The PDK used here is IHP SG13G2 with a modified .lib file: the timing, capacitance and power values were changed, while the .lef, .gds and wire RC files are unchanged. All results below are for the modified .lib, and differ from what the original PDK gives.

[src/rtl/scrambler_ctrl_tx.sv]
// Tx scrambler control for one PCIe lane: per-byte scramble-enable, LFSR advance and
// LFSR reseed flags for 8b/10b and 128b/130b, registered alongside the data.
module scrambler_ctrl_tx #(
    parameter int         DATA_BYTES = 4,
    parameter logic [7:0] SKP_G12    = 8'h1C,
    parameter logic [7:0] COM_G12    = 8'hBC
) (
    input  logic                    pclk,
    input  logic                    reset_n,
    input  logic [2:0]              gen,
    input  logic                    scr_disable,
    input  logic                    in_valid,
    input  logic [8*DATA_BYTES-1:0] data_in,
    input  logic [DATA_BYTES-1:0]   datak_in,
    input  logic                    block_start,
    input  logic [1:0]              sync_header,
    output logic                    out_valid,
    output logic [8*DATA_BYTES-1:0] data_out,
    output logic [DATA_BYTES-1:0]   datak_out,
    output logic [DATA_BYTES-1:0]   scr_en,
    output logic [DATA_BYTES-1:0]   advance,
    output logic [DATA_BYTES-1:0]   pattern_reset,
    output logic                    block_err
);

    typedef enum logic [2:0] {
        BT_OTHER,
        BT_DATA,
        BT_TS1,
        BT_TS2,
        BT_SKP,
        BT_EIEOS
    } blk_type_t;

    localparam logic [4:0] STEP = 5'(DATA_BYTES);

    logic [3:0]  sym_cnt;
    logic        in_block;
    blk_type_t   blk_type;
    logic [2:0]  prev_gen;

    logic                  gen_chg;
    logic [3:0]            cur_cnt;
    logic                  cur_in_block;
    blk_type_t             hdr_type;
    logic                  hdr_bad;
    blk_type_t             eff_type;
    blk_type_t             n_blk_type;
    logic [3:0]            base;
    logic [3:0]            sym;
    logic [4:0]            step_sum;
    logic [3:0]            n_sym;
    logic                  n_in_block;
    logic                  n_err;
    logic [DATA_BYTES-1:0] n_scr;
    logic [DATA_BYTES-1:0] n_adv;
    logic [DATA_BYTES-1:0] n_prst;

    always_comb begin
        // A generation change abandons any block in progress.
        gen_chg      = (gen != prev_gen);
        cur_cnt      = gen_chg ? 4'd0 : sym_cnt;
        cur_in_block = gen_chg ? 1'b0 : in_block;

        hdr_bad  = 1'b0;
        hdr_type = BT_OTHER;
        case (sync_header)
            2'b01: hdr_type = BT_DATA;
            2'b10: begin
                case (data_in[7:0])
                    8'h1E:   hdr_type = BT_TS1;
                    8'h2D:   hdr_type = BT_TS2;
                    8'hAA:   hdr_type = BT_SKP;
                    8'h00:   hdr_type = BT_EIEOS;
                    default: hdr_type = BT_OTHER;
                endcase
            end
            default: hdr_bad = 1'b1;
        endcase

        n_sym      = cur_cnt;
        n_in_block = cur_in_block;
        n_blk_type = blk_type;
        eff_type   = BT_OTHER;
        base       = cur_cnt;
        step_sum   = 5'd0;
        sym        = 4'd0;
        n_err      = 1'b0;
        n_scr      = '0;
        n_adv      = '0;
        n_prst     = '0;

        if (gen >= 3'd3) begin
            if (block_start) begin
                n_err      = hdr_bad || (cur_in_block && cur_cnt != 4'd0);
                eff_type   = hdr_type;
                n_blk_type = hdr_type;
                base       = 4'd0;
            end else if (cur_in_block) begin
                eff_type = blk_type;
            end else begin
                n_err = 1'b1;
            end
            // Orphan words outside a block do not move the symbol counter.
            if (block_start || cur_in_block) begin
                step_sum   = {1'b0, base} + STEP;
                n_sym      = step_sum[3:0];
                n_in_block = (step_sum[3:0] != 4'd0);
            end
            for (int k = 0; k < DATA_BYTES; k++) begin
                sym = base + 4'(k);
                case (eff_type)
                    BT_DATA: begin
                        n_scr[k] = 1'b1;
                        n_adv[k] = 1'b1;
                    end
                    BT_TS1, BT_TS2: begin
                        n_scr[k] = (sym != 4'd0);
                        n_adv[k] = 1'b1;
                    end
                    BT_SKP: begin
                        n_adv[k] = 1'b0;
                    end
                    BT_EIEOS: begin
                        n_adv[k]  = 1'b1;
                        n_prst[k] = (sym == 4'd15);
                    end
                    default: n_adv[k] = 1'b1;
                endcase
            end
            if (scr_disable) n_scr = '0;
        end else begin
            for (int k = 0; k < DATA_BYTES; k++) begin
                if (datak_in[k] && data_in[8*k +: 8] == COM_G12) begin
                    n_adv[k]  = 1'b1;
                    n_prst[k] = 1'b1;
                end else if (data_in[8*k +: 8] == SKP_G12) begin
                    n_adv[k] = 1'b0;
                end else if (datak_in[k]) begin
                    n_adv[k] = 1'b1;
                end else begin
                    n_adv[k] = 1'b1;
                    n_scr[k] = ~scr_disable;
                end
            end
            if (scr_disable) n_prst = '1;
        end
    end

    always_ff @(posedge pclk) begin
        if (!reset_n) begin
            out_valid     <= 1'b0;
            data_out      <= '0;
            datak_out     <= '0;
            scr_en        <= '0;
            advance       <= '0;
            pattern_reset <= '0;
            block_err     <= 1'b0;
            sym_cnt       <= 4'd0;
            in_block      <= 1'b0;
            blk_type      <= BT_OTHER;
            prev_gen      <= 3'd0;
        end else begin
            out_valid <= in_valid;
            block_err <= in_valid && n_err;
            if (in_valid) begin
                data_out      <= data_in;
                datak_out     <= datak_in;
                scr_en        <= n_scr;
                advance       <= n_adv;
                pattern_reset <= n_prst;
                sym_cnt       <= n_sym;
                in_block      <= n_in_block;
                blk_type      <= n_blk_type;
                prev_gen      <= gen;
            end else begin
                scr_en        <= '0;
                advance       <= '0;
                pattern_reset <= '0;
            end
        end
    end

endmodule

[config.mk]
export PLATFORM = ihp-sg13g2
export DESIGN_NAME = scrambler_ctrl_tx
export DESIGN_NICKNAME = d
export VERILOG_FILES = /design/src/rtl/scrambler_ctrl_tx.sv
export SDC_FILE = /design/constraint.sdc
export NUM_CORES = 1
export LEC_CHECK = 0
export BUFFER_PORTS_ARGS = -buffer_cell sg13g2_buf_2
export CAP_MARGIN = 40
export CELL_PAD_IN_SITES_DETAIL_PLACEMENT = 0
export CELL_PAD_IN_SITES_GLOBAL_PLACEMENT = 2
export CORE_ASPECT_RATIO = 0.9
export CORE_MARGIN = 30
export CORE_UTILIZATION = 38
export DETAILED_ROUTE_END_ITERATION = 7
export LIB_FILES = /design/modified/sg13g2_stdcell_typ_1p20V_25C.lib
export PLACE_DENSITY_LB_ADDON = 0.1
export SLEW_MARGIN = 5
export SYNTH_ARGS = -nofsm -noshare
export SYNTH_HDL_FRONTEND = slang
export SYNTH_SLANG_ARGS = --single-unit
[constraint.sdc]
create_clock -name pclk -period 1.8 [get_ports pclk]
set_input_delay 0.09 -clock pclk [delete_from_list [all_inputs] [get_ports pclk]]
set_output_delay 0.09 -clock pclk [all_outputs]
set_load 0.02 [all_outputs]
[ihp-sg13g2_excerpts/config.mk]
# Some lines of ihp-sg13g2/config.mk
# A value set with ?= is a default, which the design's own settings replace.
export DONT_USE_CELLS += \
sg13g2_lgcp_1 \
sg13g2_sighold \
sg13g2_slgcp_1 \
sg13g2_dfrbp_2
export MIN_ROUTING_LAYER    ?= Metal2
export MAX_ROUTING_LAYER    ?= Metal5
[ihp-sg13g2_excerpts/tech.lef]
# Some lines of ihp-sg13g2/lef/sg13g2_tech.lef
LAYER Metal2
  TYPE ROUTING ;
  DIRECTION VERTICAL ;
  PITCH 0.48 ;
  WIDTH 0.20 ;
END Metal2
LAYER Metal3
  TYPE ROUTING ;
  DIRECTION HORIZONTAL ;
  PITCH 0.42 ;
  WIDTH 0.20 ;
END Metal3
LAYER Metal4
  TYPE ROUTING ;
  DIRECTION VERTICAL ;
  PITCH 0.48 ;
  WIDTH 0.20 ;
END Metal4
LAYER Metal5
  TYPE ROUTING ;
  DIRECTION HORIZONTAL ;
  PITCH 0.42 ;
  WIDTH 0.20 ;
END Metal5
# Some lines of ihp-sg13g2/lef/sg13g2_stdcell.lef
SITE CoreSite
  CLASS CORE ;
  SIZE 0.48 BY 3.78 ;
END CoreSite
[ihp-sg13g2_excerpts/setRC.tcl]
# Some lines of ihp-sg13g2/setRC.tcl
# Resistance in kohm and capacitance in pF, per um of wire. Final timing uses extracted values instead.
set_layer_rc -layer Metal2 -resistance 2.53519E-03 -capacitance 1.69121E-04
set_layer_rc -layer Metal3 -resistance 1.54329E-03 -capacitance 1.82832E-04
set_layer_rc -layer Metal4 -resistance 6.31424E-04 -capacitance 1.66454E-04
set_layer_rc -layer Metal5 -resistance 6.84051E-04 -capacitance 8.57431E-05
set_wire_rc -signal -resistance 2.07259E-03 -capacitance 1.73072E-04
set_wire_rc -clock -resistance 2.48603E-03 -capacitance 1.44812E-04
[ihp-sg13g2_excerpts/modified/cells.lib]
/* modified .lib (not the original values) */
/* An excerpt, not the whole library; the values are the modified ones that the flow read. Cells:
   for some kinds of gate, the type with the most total area after synthesis. Some cells of the
   worst setup path after layout are included. Some of that path's arcs have their delay table, with
   only the index points near the path's slews and loads. Where several tables fit an arc's edges,
   the slowest sets its delay; tables that set no delay on this path are left out. The other tables
   are samples, cut to their first index points. Everything else is left out. */
/* /design/modified/sg13g2_stdcell_typ_1p20V_25C.lib (modified) */
library (sg13g2_stdcell_typ_1p20V_25C) {
  delay_model : table_lookup;
  capacitive_load_unit (1,pf);
  leakage_power_unit : "1pW";
  time_unit : "1ns";
  voltage_unit : "1V";
  nom_voltage : 1.2;
  power_lut_template (POWER_7x7ds1) {
    variable_1 : input_transition_time;
    variable_2 : total_output_net_capacitance;
  }
  lu_table_template (TIMING_DELAY_7x7ds1) {
    variable_1 : input_net_transition;
    variable_2 : total_output_net_capacitance;
  }
  power_lut_template (passive_POWER_7x1ds1) {
    variable_1 : input_transition_time;
  }
  cell (sg13g2_a21oi_1) {
    area : 9.072;
    cell_leakage_power : 95.0159;
    pin (Y) {
      direction : "output";
      function : "!((A1*A2)+B1)";
      max_capacitance : 0.3;
    }
    pin (A1) {
      direction : "input";
      capacitance : 0.00310434;
      rise_capacitance : 0.0030755;
      fall_capacitance : 0.00313318;
    }
    pin (A2) {
      direction : "input";
      capacitance : 0.00314097;
      rise_capacitance : 0.00318869;
      fall_capacitance : 0.00309325;
    }
    pin (B1) {
      direction : "input";
      capacitance : 0.00296464;
      rise_capacitance : 0.00303726;
      fall_capacitance : 0.00289202;
    }
  }
  cell (sg13g2_a22oi_1) {
    area : 10.8486;
    pin (Y) {
      direction : "output";
      function : "!((A1*A2)+(B1*B2))";
      max_capacitance : 0.3;
      timing () {
        related_pin : "A2";
        timing_sense : negative_unate;
        timing_type : combinational;
        when : "(A1 * B1)";
        cell_fall (TIMING_DELAY_7x7ds1) {
          index_1 ("0.174, 0.3294");
          index_2 ("0.001, 0.0234");
          values ( \
            "0.0624388, 0.134407", \
            "0.0809279, 0.168433" \
          );
        }
      }
    }
    pin (A1) {
      direction : "input";
      capacitance : 0.00319672;
      rise_capacitance : 0.00317299;
      fall_capacitance : 0.00322045;
    }
    pin (A2) {
      direction : "input";
      capacitance : 0.00318856;
      rise_capacitance : 0.00324147;
      fall_capacitance : 0.00313566;
    }
    pin (B1) {
      direction : "input";
      capacitance : 0.00312901;
      rise_capacitance : 0.0032703;
      fall_capacitance : 0.00298772;
    }
    pin (B2) {
      direction : "input";
      capacitance : 0.00310585;
      rise_capacitance : 0.00317115;
      fall_capacitance : 0.00304056;
    }
  }
  cell (sg13g2_and2_1) {
    area : 9.072;
    cell_leakage_power : 67.4289;
    pin (X) {
      direction : "output";
      function : "(A*B)";
      max_capacitance : 0.3;
      timing () {
        related_pin : "A";
        timing_sense : positive_unate;
        timing_type : combinational;
        cell_rise (TIMING_DELAY_7x7ds1) {
          index_1 ("0.0186, 0.0966, 0.174");
          index_2 ("0.001, 0.0234");
          values ( \
            "0.0411044, 0.0837508", \
            "0.0610621, 0.104312", \
            "0.0741588, 0.117921" \
          );
        }
      }
      internal_power () {
        related_pin : "B";
        rise_power (POWER_7x7ds1) {
          index_1 ("0.0186, 0.0966, 0.174");
          index_2 ("0.001, 0.0234");
          values ( \
            "0.0074695, 0.00785422", \
            "0.00723385, 0.00757823", \
            "0.00719092, 0.00747799" \
          );
        }
      }
    }
    pin (A) {
      direction : "input";
      capacitance : 0.00264426;
      rise_capacitance : 0.00264614;
      fall_capacitance : 0.00264237;
    }
    pin (B) {
      direction : "input";
      capacitance : 0.00263756;
      rise_capacitance : 0.00269308;
      fall_capacitance : 0.00258205;
    }
  }
  cell (sg13g2_buf_1) {
    area : 7.2576;
    cell_leakage_power : 51.849;
    pin (X) {
      direction : "output";
      function : "A";
      max_capacitance : 0.3;
      timing () {
        related_pin : "A";
        timing_sense : positive_unate;
        timing_type : combinational;
        cell_rise (TIMING_DELAY_7x7ds1) {
          index_1 ("0.0186, 0.0966, 0.174");
          index_2 ("0.001, 0.0234");
          values ( \
            "0.0308146, 0.0714953", \
            "0.0514441, 0.0925214", \
            "0.0643486, 0.105883" \
          );
        }
      }
    }
    pin (A) {
      direction : "input";
      capacitance : 0.00212759;
      rise_capacitance : 0.00215517;
      fall_capacitance : 0.00210001;
    }
  }
  cell (sg13g2_dfrbpq_1) {
    area : 48.9888;
    cell_leakage_power : 428.833;
    pin (Q) {
      direction : "output";
      function : "IQ";
      max_capacitance : 0.3;
      timing () {
        related_pin : "CLK";
        timing_sense : non_unate;
        timing_type : rising_edge;
        cell_fall (TIMING_DELAY_7x7ds1) {
          index_1 ("0.0186, 0.0966, 0.174");
          index_2 ("0.001, 0.0234");
          values ( \
            "0.0833139, 0.112924", \
            "0.103623, 0.133301", \
            "0.117276, 0.146938" \
          );
        }
      }
    }
    pin (CLK) {
      direction : "input";
      capacitance : 0.00243732;
      rise_capacitance : 0.00261303;
      fall_capacitance : 0.00223232;
      internal_power () {
        rise_power (passive_POWER_7x1ds1) {
          index_1 ("0.0186, 0.0966");
          values ( \
            "0.0119305, 0.0115133" \
          );
        }
      }
    }
    pin (D) {
      direction : "input";
      capacitance : 0.00124927;
      rise_capacitance : 0.00124039;
      fall_capacitance : 0.00125815;
    }
    pin (RESET_B) {
      direction : "input";
      capacitance : 0.00447626;
      rise_capacitance : 0.004485;
      fall_capacitance : 0.00446897;
    }
    ff (IQ,IQN) {
      clear : "RESET_B'";
      clocked_on : "CLK";
      next_state : "D";
    }
  }
  cell (sg13g2_inv_1) {
    area : 5.4432;
    cell_leakage_power : 51.6626;
    pin (Y) {
      direction : "output";
      function : "!(A)";
      max_capacitance : 0.3;
      timing () {
        related_pin : "A";
        timing_sense : negative_unate;
        timing_type : combinational;
        cell_rise (TIMING_DELAY_7x7ds1) {
          index_1 ("0.0186, 0.0966");
          index_2 ("0.001, 0.0234");
          values ( \
            "0.0102824, 0.0424484", \
            "0.0199167, 0.0636895" \
          );
        }
      }
    }
    pin (A) {
      direction : "input";
      capacitance : 0.0028101;
      rise_capacitance : 0.00286082;
      fall_capacitance : 0.0027594;
    }
  }
  cell (sg13g2_mux2_1) {
    area : 18.144;
    cell_leakage_power : 177.364;
    pin (X) {
      direction : "output";
      function : "(!S*A0)+(S*A1)";
      max_capacitance : 0.3;
      timing () {
        related_pin : "A0";
        timing_sense : positive_unate;
        timing_type : combinational;
        cell_rise (TIMING_DELAY_7x7ds1) {
          index_1 ("0.0186, 0.0966, 0.174");
          index_2 ("0.001, 0.0234");
          values ( \
            "0.0474351, 0.0898365", \
            "0.068758, 0.111359", \
            "0.083268, 0.126405" \
          );
        }
      }
      internal_power () {
        related_pin : "S";
        rise_power (POWER_7x7ds1) {
          index_1 ("0.0186, 0.0966");
          index_2 ("0.001, 0.0234, 0.039");
          values ( \
            "0.00943984, 0.00983566, 0.00986426", \
            "0.00934485, 0.0097206, 0.00978134" \
          );
        }
      }
    }
    pin (A0) {
      direction : "input";
      capacitance : 0.00236347;
      rise_capacitance : 0.00239956;
      fall_capacitance : 0.00232737;
    }
    pin (A1) {
      direction : "input";
      capacitance : 0.00245192;
      rise_capacitance : 0.00248787;
      fall_capacitance : 0.00241597;
    }
    pin (S) {
      direction : "input";
      capacitance : 0.00429276;
      rise_capacitance : 0.0043321;
      fall_capacitance : 0.00425343;
    }
  }
  cell (sg13g2_nand2b_1) {
    area : 9.072;
    cell_leakage_power : 90.0326;
    pin (Y) {
      direction : "output";
      function : "!(!A_N*B)";
      max_capacitance : 0.3;
      timing () {
        related_pin : "A_N";
        timing_sense : positive_unate;
        timing_type : combinational;
        cell_rise (TIMING_DELAY_7x7ds1) {
          index_1 ("0.0186, 0.0966, 0.174");
          index_2 ("0.001, 0.0234, 0.039");
          values ( \
            "0.0421928, 0.095226, 0.130478", \
            "0.0692073, 0.122703, 0.158106", \
            "0.0862448, 0.14023, 0.175577" \
          );
        }
      }
    }
    pin (A_N) {
      direction : "input";
      capacitance : 0.00190585;
      rise_capacitance : 0.00193129;
      fall_capacitance : 0.00188042;
    }
    pin (B) {
      direction : "input";
      capacitance : 0.00257156;
      rise_capacitance : 0.00267215;
      fall_capacitance : 0.00247098;
    }
  }
  cell (sg13g2_nor2_1) {
    area : 7.2576;
    pin (Y) {
      direction : "output";
      function : "!(A+B)";
      max_capacitance : 0.3;
      timing () {
        related_pin : "A";
        timing_sense : negative_unate;
        timing_type : combinational;
        cell_fall (TIMING_DELAY_7x7ds1) {
          index_1 ("0.174, 0.3294");
          index_2 ("0.001, 0.0234");
          values ( \
            "0.0558708, 0.133262", \
            "0.0728203, 0.178122" \
          );
        }
      }
    }
    pin (A) {
      direction : "input";
      capacitance : 0.00243254;
      rise_capacitance : 0.00240974;
      fall_capacitance : 0.00245534;
    }
    pin (B) {
      direction : "input";
      capacitance : 0.00233525;
      rise_capacitance : 0.00239422;
      fall_capacitance : 0.00227627;
    }
  }
  cell (sg13g2_nor2b_1) {
    area : 9.072;
    cell_leakage_power : 58.6161;
    pin (Y) {
      direction : "output";
      function : "!(A+!B_N)";
      max_capacitance : 0.3;
    }
    pin (A) {
      direction : "input";
      capacitance : 0.00233878;
      rise_capacitance : 0.0023979;
      fall_capacitance : 0.00227966;
    }
    pin (B_N) {
      direction : "input";
      capacitance : 0.00181274;
      rise_capacitance : 0.0018369;
      fall_capacitance : 0.00178859;
    }
  }
  cell (sg13g2_nor4_1) {
    area : 10.8864;
    pin (Y) {
      direction : "output";
      function : "!(A+B+C+D)";
      max_capacitance : 0.3;
      timing () {
        related_pin : "B";
        timing_sense : negative_unate;
        timing_type : combinational;
        cell_rise (TIMING_DELAY_7x7ds1) {
          index_1 ("0.0186, 0.0966");
          index_2 ("0.001, 0.0234, 0.039");
          values ( \
            "0.0932173, 0.317365, 0.471289", \
            "0.114269, 0.33945, 0.493876" \
          );
        }
      }
    }
    pin (A) {
      direction : "input";
      capacitance : 0.0023894;
      rise_capacitance : 0.00236192;
      fall_capacitance : 0.00241687;
    }
    pin (B) {
      direction : "input";
      capacitance : 0.0024024;
      rise_capacitance : 0.0023951;
      fall_capacitance : 0.0024097;
    }
    pin (C) {
      direction : "input";
      capacitance : 0.00237786;
      rise_capacitance : 0.00238894;
      fall_capacitance : 0.00236678;
    }
    pin (D) {
      direction : "input";
      capacitance : 0.00226607;
      rise_capacitance : 0.00233957;
      fall_capacitance : 0.00219258;
    }
  }
  cell (sg13g2_nor4_2) {
    area : 21.7728;
    pin (Y) {
      direction : "output";
      function : "!(A+B+C+D)";
      max_capacitance : 0.6;
      timing () {
        related_pin : "B";
        timing_sense : negative_unate;
        timing_type : combinational;
        cell_rise (TIMING_DELAY_7x7ds1) {
          index_1 ("0.0186, 0.0966");
          index_2 ("0.001, 0.0468");
          values ( \
            "0.0893777, 0.320216", \
            "0.110688, 0.342643" \
          );
        }
      }
    }
    pin (A) {
      direction : "input";
      capacitance : 0.0046071;
      rise_capacitance : 0.00455388;
      fall_capacitance : 0.00466032;
    }
    pin (B) {
      direction : "input";
      capacitance : 0.00457373;
      rise_capacitance : 0.00455985;
      fall_capacitance : 0.0045876;
    }
    pin (C) {
      direction : "input";
      capacitance : 0.00453765;
      rise_capacitance : 0.00456012;
      fall_capacitance : 0.00451518;
    }
    pin (D) {
      direction : "input";
      capacitance : 0.00442718;
      rise_capacitance : 0.00457494;
      fall_capacitance : 0.00427941;
    }
  }
  cell (sg13g2_o21ai_1) {
    area : 9.072;
    cell_leakage_power : 98.7792;
    pin (Y) {
      direction : "output";
      function : "!((A1+A2)*B1)";
      max_capacitance : 0.3;
      timing () {
        related_pin : "A1";
        timing_sense : negative_unate;
        timing_type : combinational;
        cell_rise (TIMING_DELAY_7x7ds1) {
          index_1 ("0.0186, 0.0966, 0.174");
          index_2 ("0.001, 0.0234, 0.039");
          values ( \
            "0.062831, 0.210209, 0.311125", \
            "0.0896274, 0.24067, 0.341852", \
            "0.107051, 0.266739, 0.368291" \
          );
        }
      }
    }
    pin (A1) {
      direction : "input";
      capacitance : 0.00286582;
      rise_capacitance : 0.00294455;
      fall_capacitance : 0.00278708;
    }
    pin (A2) {
      direction : "input";
      capacitance : 0.00283951;
      rise_capacitance : 0.00299841;
      fall_capacitance : 0.00268061;
    }
    pin (B1) {
      direction : "input";
      capacitance : 0.00272819;
      rise_capacitance : 0.00280468;
      fall_capacitance : 0.00265169;
    }
  }
  cell (sg13g2_or4_1) {
    area : 14.5152;
    cell_leakage_power : 99.2872;
    pin (X) {
      direction : "output";
      function : "(A+B+C+D)";
      max_capacitance : 0.3;
      timing () {
        related_pin : "A";
        timing_sense : positive_unate;
        timing_type : combinational;
        cell_rise (TIMING_DELAY_7x7ds1) {
          index_1 ("0.0186, 0.0966, 0.174");
          index_2 ("0.001, 0.0234");
          values ( \
            "0.0371525, 0.0754551", \
            "0.0608465, 0.0990649", \
            "0.0772195, 0.116117" \
          );
        }
      }
    }
    pin (A) {
      direction : "input";
      capacitance : 0.0031313;
      rise_capacitance : 0.00314723;
      fall_capacitance : 0.00311536;
    }
    pin (B) {
      direction : "input";
      capacitance : 0.00302155;
      rise_capacitance : 0.00306402;
      fall_capacitance : 0.00297909;
    }
    pin (C) {
      direction : "input";
      capacitance : 0.00298191;
      rise_capacitance : 0.0030436;
      fall_capacitance : 0.00292024;
    }
    pin (D) {
      direction : "input";
      capacitance : 0.00288257;
      rise_capacitance : 0.00300875;
      fall_capacitance : 0.00275639;
    }
  }
  cell (sg13g2_tiehi) {
    area : 7.2576;
    cell_leakage_power : 52.8402;
    pin (L_HI) {
      direction : "output";
      function : "1";
    }
  }
  cell (sg13g2_xor2_1) {
    area : 14.5152;
    cell_leakage_power : 158.943;
    pin (X) {
      direction : "output";
      function : "(A^B)";
      max_capacitance : 0.3;
      timing () {
        related_pin : "A";
        timing_sense : positive_unate;
        timing_type : combinational;
        when : "!B";
        cell_fall (TIMING_DELAY_7x7ds1) {
          index_1 ("0.0186, 0.0966");
          index_2 ("0.001, 0.0234");
          values ( \
            "0.0745084, 0.126811", \
            "0.0990947, 0.15226" \
          );
        }
      }
    }
    pin (A) {
      direction : "input";
      capacitance : 0.00476857;
      rise_capacitance : 0.00482533;
      fall_capacitance : 0.00471181;
    }
    pin (B) {
      direction : "input";
      capacitance : 0.00426256;
      rise_capacitance : 0.00432992;
      fall_capacitance : 0.00419519;
    }
  }
}
# results with the modified .lib
# [After elaboration in Yosys (flattened, before gate mapping)]
# Index checks and enable logic that the tools add are counted.
# Widths: inputs -> output; s select.
[classes] bitwise_logic=1 n_lt_le_gt_ge=1 reduce_logical=19 n_eq_ne=23 mux=55 n_addsub=4
[op_table] operator="$eq 8x5->1 const B" count=5
[op_table] operator="$eq 8x8->1 const B" count=5
[op_table] operator="$mux 4" count=10
[op_table] operator="$mux 1" count=36
[op_table] operator="$reduce_bool 4->1" count=6
[op_table] operator="$eq 4x4->1 const B" count=4
[op_table] operator="$pmux 3 s4" count=1
[op_table] operator="$mux 3" count=3
[op_table] operator="$add 4x2->4 const B" count=2
[op_table] operator="$eq 8x6->1 const B" count=1
[op_table] operator="$logic_not 8->1" count=1
[op_table] operator="$pmux 1 s2" count=4
[op_table] operator="$eq 3x2->1 const B" count=2
[op_table] operator="$eq 3x3->1 const B" count=2
[op_table] operator="$logic_and 1x1->1" count=6
[op_table] operator="$pmux 3 s2" count=1
[op_table] operator="$add 4x1->4 const B" count=1
[op_table] operator="$add 4x3->4 const B" count=1
[op_table] operator="$reduce_or 2->1" count=2
[op_table] operator="$eq 3x1->1 const B" count=1
[op_table] operator="$ge 3x2->1 const B" count=1
[op_table] operator="$ne 3x3->1" count=1
[op_table] operator="$reduce_and 3->1" count=1
[op_table] operator="$eq 2x1->1 const B" count=1
[op_table] operator="4 further kinds" count=5
[word_totals] in_bits=46 register_bits=61 elab_cells=114 out_inout_bits=50

# [Longest topological paths before layout]
[logic_depth] ltp_word=10 depth_mapped=7

# [Least setup slack after synthesis]
# Ideal clock, no wire load.
[synth_path] path_kind="reg2reg" from="reg prev_gen[0]" to="reg pattern_reset[3]" arrival_ns=0.693 slack_ns=1.038 t_required_ns=1.731 period_less_slack_ns=0.762 stages_incl_launch_ff=7 n_path_buf=0 path_cell_list="dfrbpq_1 -> xor2_1 -> nor4_2 -> nand2_1 -> nand3_1 -> nand4_1 -> o21ai_1"
[synth_between] elab_chain_len=8
[synth_rtl] item="start, declared" line="40" rtl="logic [2:0] prev_gen;"
[synth_rtl] item="start signal, assigned" line="175" rtl="prev_gen <= gen;"
[synth_rtl] item="$ne 3x3->1 *" line="61" rtl="gen_chg = (gen != prev_gen);"
[synth_rtl] item="$mux 4 / $mux 1 (equally long branches)" line="62, 63"
[synth_rtl] item="$mux 4 / $mux 3 (equally long branches)" line="94, 99"
[synth_rtl] item="$mux 4 / $mux 3 (equally long branches)" line="93, 94"
[synth_rtl] item="$add 4x2->4 / $mux 3 (equally long branches)" line="111, 93"
[synth_rtl] item="$eq 4x4->1 / $eq 3x3->1 (equally long branches)" line="126, 112"
[synth_rtl] item="$mux 1 *" line="112" rtl="case (eff_type)"
[synth_rtl] item="$mux 4 *" line="93" rtl="if (gen >= 3'd3) begin"
[synth_rtl] item="end signal, assigned" line="171" rtl="pattern_reset <= n_prst;"
[synth_rtl] item="end, declared" line="22" rtl="output logic [DATA_BYTES-1:0] pattern_reset,"
# Every way passes the cells marked *; elsewhere a longest branch is shown, timed or not. The select of a mux whose other input is x is not followed.
# A chain may end at the register's enable or synchronous reset.

# [Final worst setup path]
[layout_path] from="reg prev_gen[2]" to="reg advance[2]"
[layout_between] elab_chain_len=8
[layout_rtl] item="$ne 3x3->1" line="61"
[layout_rtl] item="$mux 1" line="63" rtl="cur_in_block = gen_chg ? 1'b0 : in_block;"
[layout_rtl] item="$mux 3" line="99" rtl="end else if (cur_in_block) begin"
[layout_rtl] item="$mux 3" line="94" rtl="if (block_start) begin"
[layout_rtl] item="$mux 3" line="93"
[layout_rtl] item="$eq 3x3->1" line="112"
[layout_rtl] item="$mux 1" line="112"
[layout_rtl] item="$mux 4" line="93"
[layout_rtl] item="end signal, assigned" line="170" rtl="advance <= n_adv;"
[layout_rtl] item="end, declared" line="21" rtl="output logic [DATA_BYTES-1:0] advance,"
# No other way between the ends. The select of a mux whose other input is x is not followed.

# [Cells and area after synthesis, for the excerpt's cell types]
[synth_cell_usage] lib_cell="dfrbpq_1" count=61 area_um2=2988.3
[synth_cell_usage] lib_cell="mux2_1" count=40 area_um2=725.8
[synth_cell_usage] lib_cell="and2_1" count=44 area_um2=399.2
[synth_cell_usage] lib_cell="nor2b_1" count=16 area_um2=145.2
[synth_cell_usage] lib_cell="o21ai_1" count=15 area_um2=136.1
[synth_cell_usage] lib_cell="nor2_1" count=15 area_um2=108.9
[synth_cell_usage] lib_cell="nand2b_1" count=11 area_um2=99.8
[synth_cell_usage] lib_cell="a21oi_1" count=9 area_um2=81.6
[synth_cell_usage] lib_cell="nor4_1" count=7 area_um2=76.2
[synth_cell_usage] lib_cell="buf_1" count=10 area_um2=72.6
[synth_cell_usage] lib_cell="nor4_2" count=2 area_um2=43.5
[synth_cell_usage] lib_cell="xor2_1" count=3 area_um2=43.5
[synth_cell_usage] lib_cell="a22oi_1" count=4 area_um2=43.4
[synth_cell_usage] lib_cell="inv_1" count=7 area_um2=38.1
[synth_cell_usage] lib_cell="or4_1" count=2 area_um2=29.0
[synth_cell_usage] lib_cell="tiehi" count=1 area_um2=7.3
[synth_cell_usage] lib_cell="other types (11)" count=54 area_um2=557.0
[synth_cell_usage] lib_cell="total" count=301 area_um2=5595.5

# [Cell delays on the worst setup path of the routed design]
# With extracted wires. A load is pins plus wire; the timer also models wire resistance, so a delay can differ from the table's value at that load.
[layout_launch] path_kind="reg2reg" launch_clock_arrival_ns=0.1861
[layout_path_arcs] lib_cell="dfrbpq_1" pins="CLK -> Q" edge_in_out="rise -> fall" input_wire_delay_ns=0.0000 input_transition_ns=0.0170 fanout=2 load_cap_pF=0.0084 cell_delay_ns=0.0926
[layout_path_arcs] lib_cell="xor2_1" pins="A -> X" edge_in_out="fall -> fall" input_wire_delay_ns=0.0001 input_transition_ns=0.0186 fanout=2 load_cap_pF=0.0118 cell_delay_ns=0.0998
[layout_path_arcs] lib_cell="nor4_2" pins="B -> Y" edge_in_out="fall -> rise" input_wire_delay_ns=0.0001 input_transition_ns=0.0726 fanout=6 load_cap_pF=0.0246 cell_delay_ns=0.2232
[layout_path_arcs] lib_cell="a22oi_1" pins="A2 -> Y" edge_in_out="rise -> fall" input_wire_delay_ns=0.0004 input_transition_ns=0.2160 fanout=3 load_cap_pF=0.0157 cell_delay_ns=0.1173
[layout_path_arcs] lib_cell="nor4_1" pins="B -> Y" edge_in_out="fall -> rise" input_wire_delay_ns=0.0002 input_transition_ns=0.0833 fanout=4 load_cap_pF=0.0164 cell_delay_ns=0.2657
[layout_path_arcs] lib_cell="nor2_1" pins="A -> Y" edge_in_out="rise -> fall" input_wire_delay_ns=0.0003 input_transition_ns=0.2736 fanout=1 load_cap_pF=0.0023 cell_delay_ns=0.0721
[layout_path_end] arrival_ns=1.0579 t_required_ns=1.9176 slack_ns=0.8597

# results with the modified .lib
==> flow_summary.ini <==
[outcome]
run_status = finished with violations
violations = max-fanout violations

[clock_tree]
cts_setup_buffers = 0
cts_made_buffers = 17
cts_tree = built
ctsHtreeMaxLevel = 4
postCtsResizedCells = 0
path_clk_slew_ns = 0.02
cts-hold-fix-buffers = 0
clockBufferDepth = 2
clock_sinks = 61
clock-root-buffer = buf_4
clock_latency_ns = 0.19

[sta]
skew_ns = 0.00258
period_minus_slack_ns = 0.940
rsz0062_at_grt = no
max_freq_mhz = 1060
hold_violations = 0
fin_ws_ns = 0.860
maxSlewViolCount = 0
max_slew.worst_pin.slew_ns = 0.274
min_period_over_period_pct = 52.2
drv_fanout = 1
slew-limit-headroom_pct = 89.1
fin_tns_setup_ns = 0
setup_viol = 0

[global_routing]
antenna_found_initial = 0
grt_pass1_vias = 2778
grt.total_usage_pct = 5.39
grt_pass1_wl_mm = 19.3
grt_max_degree = 17
overflow = 0

[synthesis]
yosys_most_used_dff = dfrbpq_1
synthTopCellsByCount = dfrbpq_1, and2_1, mux2_1, nor2b_1
syn_area_sq_um = 5600
synth_top_area_share_pct = 53.4
synth.yosys.seq_area_share_pct = 53.4
syn_inst = 301
syn_avg_cell_area_sq_um = 18.6
synth.area.top_cells = dfrbpq_1, mux2_1, and2_1
yosysTopAreaCell = dfrbpq_1
ys_types = 27
synth-seq-cells = 61
synth.most_common_cell = dfrbpq_1
yosysWarnings = 1

[run]
maxCapViolations = 0

[power]
leakage_nw = 417
powerDensity_nw_per_um2 = 440
ir_drop_mv = 4.81

[critical_path]
crit_required_ns = 1.92
r2r_slack_ns = 0.86
startpoint_type = flop
cp.arrival_ns = 1.06
worstSetupEndpointType = flop
cp_max_fo = 6
critPathKind = reg2reg

[floorplanning]
core-area_sq_um = 14400
ios = 96
dieArea_sq_um = 32900
die_height_microns = 175
die_w_microns = 188
num_rows = 30
num_tap_cells = 0
start_util_pct = 38.8

[routing]
vias = 2462
vias_per_cell = 5.15
dr.pass1.iters = 4
ant_nets = 0
drcViolationCount = 0
routed_wl_mm = 13.0
post_drt_wl_per_cell_microns = 27.2
drtIter0Drc = 90

[cells_and_area]
drive_gt1_share_pct = 24.5
antennaDiodeCount = 0
nNetsFinal = 523
areaGrowthSynthToFinish_pct = 30.7

[placed_design]
dp_hpwl_mm = 10.8
pre_cts_ws_ns = 0.788
io_buffers = 95
gp_congestion = 0.516

[hold_path]
hold_path_class = in2reg
==> path summary, 6_finish.rpt <==
kind | cells after the start | from | end
hold reg to reg | 2 | blk_type[2]$_SDFFE_PN0P_ | blk_type[2]$_SDFFE_PN0P_
setup reg to reg | 5 | prev_gen[2]$_SDFFE_PN0P_ | advance[2]$_SDFF_PN0_
hold / removal | 2 | reset_n | data_out[21]$_SDFFE_PN0P_
setup / recovery | 5 | prev_gen[2]$_SDFFE_PN0P_ | advance[2]$_SDFF_PN0_
==> layer usage <==
metal	up-vias	GRT usage (%)	routed length, microns
Metal5	-	0	0
Metal4	0	0	49
Metal3	14	8.99	5900
Metal2	1063	13.0	7060
Metal1	1385	-	-
==> critical path: stages, from the launching register on <==
cell,delay [ns]
dfrbpq_1,0.09
xor2_1,0.10
nor4_2,0.22
a22oi_1,0.12
nor4_1,0.27
nor2_1,0.07
==> layout make-up <==
| cell class | instances | area, sq um |
|---|---|---|
| sequential | 61 | 2990 |
| multi-input combinational | 220 | 2460 |
| inverter | 7 | 38.1 |
| clock buffer | 20 | 419 |
| fill | 837 | 7110 |
| timing repair buffer | 109 | 963 |
| tie | 61 | 443 |
==> stage by stage <==
stage | hold slack (ns) | cells | power, W | cell area, sq um | utilization, %
2_1_floorplan | 0.158 | 361 | 0.00226 | 6030 | -
3_3_place_gp | 0.170 | 458 | 0.00236 | 6890 | 47.8
3_5_place_dp | 0.171 | 458 | 0.00237 | 6890 | 47.8
4_1_cts | 0.0220 | 478 | 0.00326 | 7310 | 50.7
5_1_grt | 0.0115 | 478 | 0.00335 | 7310 | 50.7
6_report | 0.0257 | 478 | 0.00322 | 7310 | 50.7
==> registers in the layout, summed over array words and instances (netlist names) <==
register,count
data_out,32
advance,4
datak_out,4
pattern_reset,4
scr_en,4
sym_cnt,4
blk_type,3
prev_gen,3
block_err,1
in_block,1
out_valid,1
==> layout by cell type (no fill, tap or decap), types with 2 or more instances in the layout <==
cell / n
o21ai_1: 15
dfrbpq_1: 61
nor2_1: 15
nand3_1: 7
inv_1: 7
nor4_1: 7
buf_8: 16
nand4_1: 6
nor3_1: 10
xor2_1: 3
a22oi_1: 4
nor2b_1: 16
and4_1: 4
nand2b_1: 11
nand2_1: 11
or3_1: 2
nor4_2: 2
a21o_1: 5
a21oi_1: 9
nand3b_1: 4
or4_1: 2
tiehi: 61
mux2_1: 40
or2_1: 2
buf_2: 98
and2_1: 44
buf_1: 14
==> cells by family after synthesis <==
family                 count (synthesis)  share of synthesized area, %
AO/OA/AOI/OAI                         33                          5.80
XOR/XNOR                               3                         0.778
buffers and inverters                 19                          2.50
flip-flops                            61                          53.4
multiplexers                          40                          13.0
other                                  1                         0.130
AND/OR/NAND/NOR                      144                          24.4
==> power by group <==
group	internal [W]	total (W)	switching, W
Clock	0.000506	0.000864	0.000358
Sequential	0.00207	0.00208	0.0000173
Combinational	0.000119	0.000269	0.000149
Power figures use the tool's default switching activity.
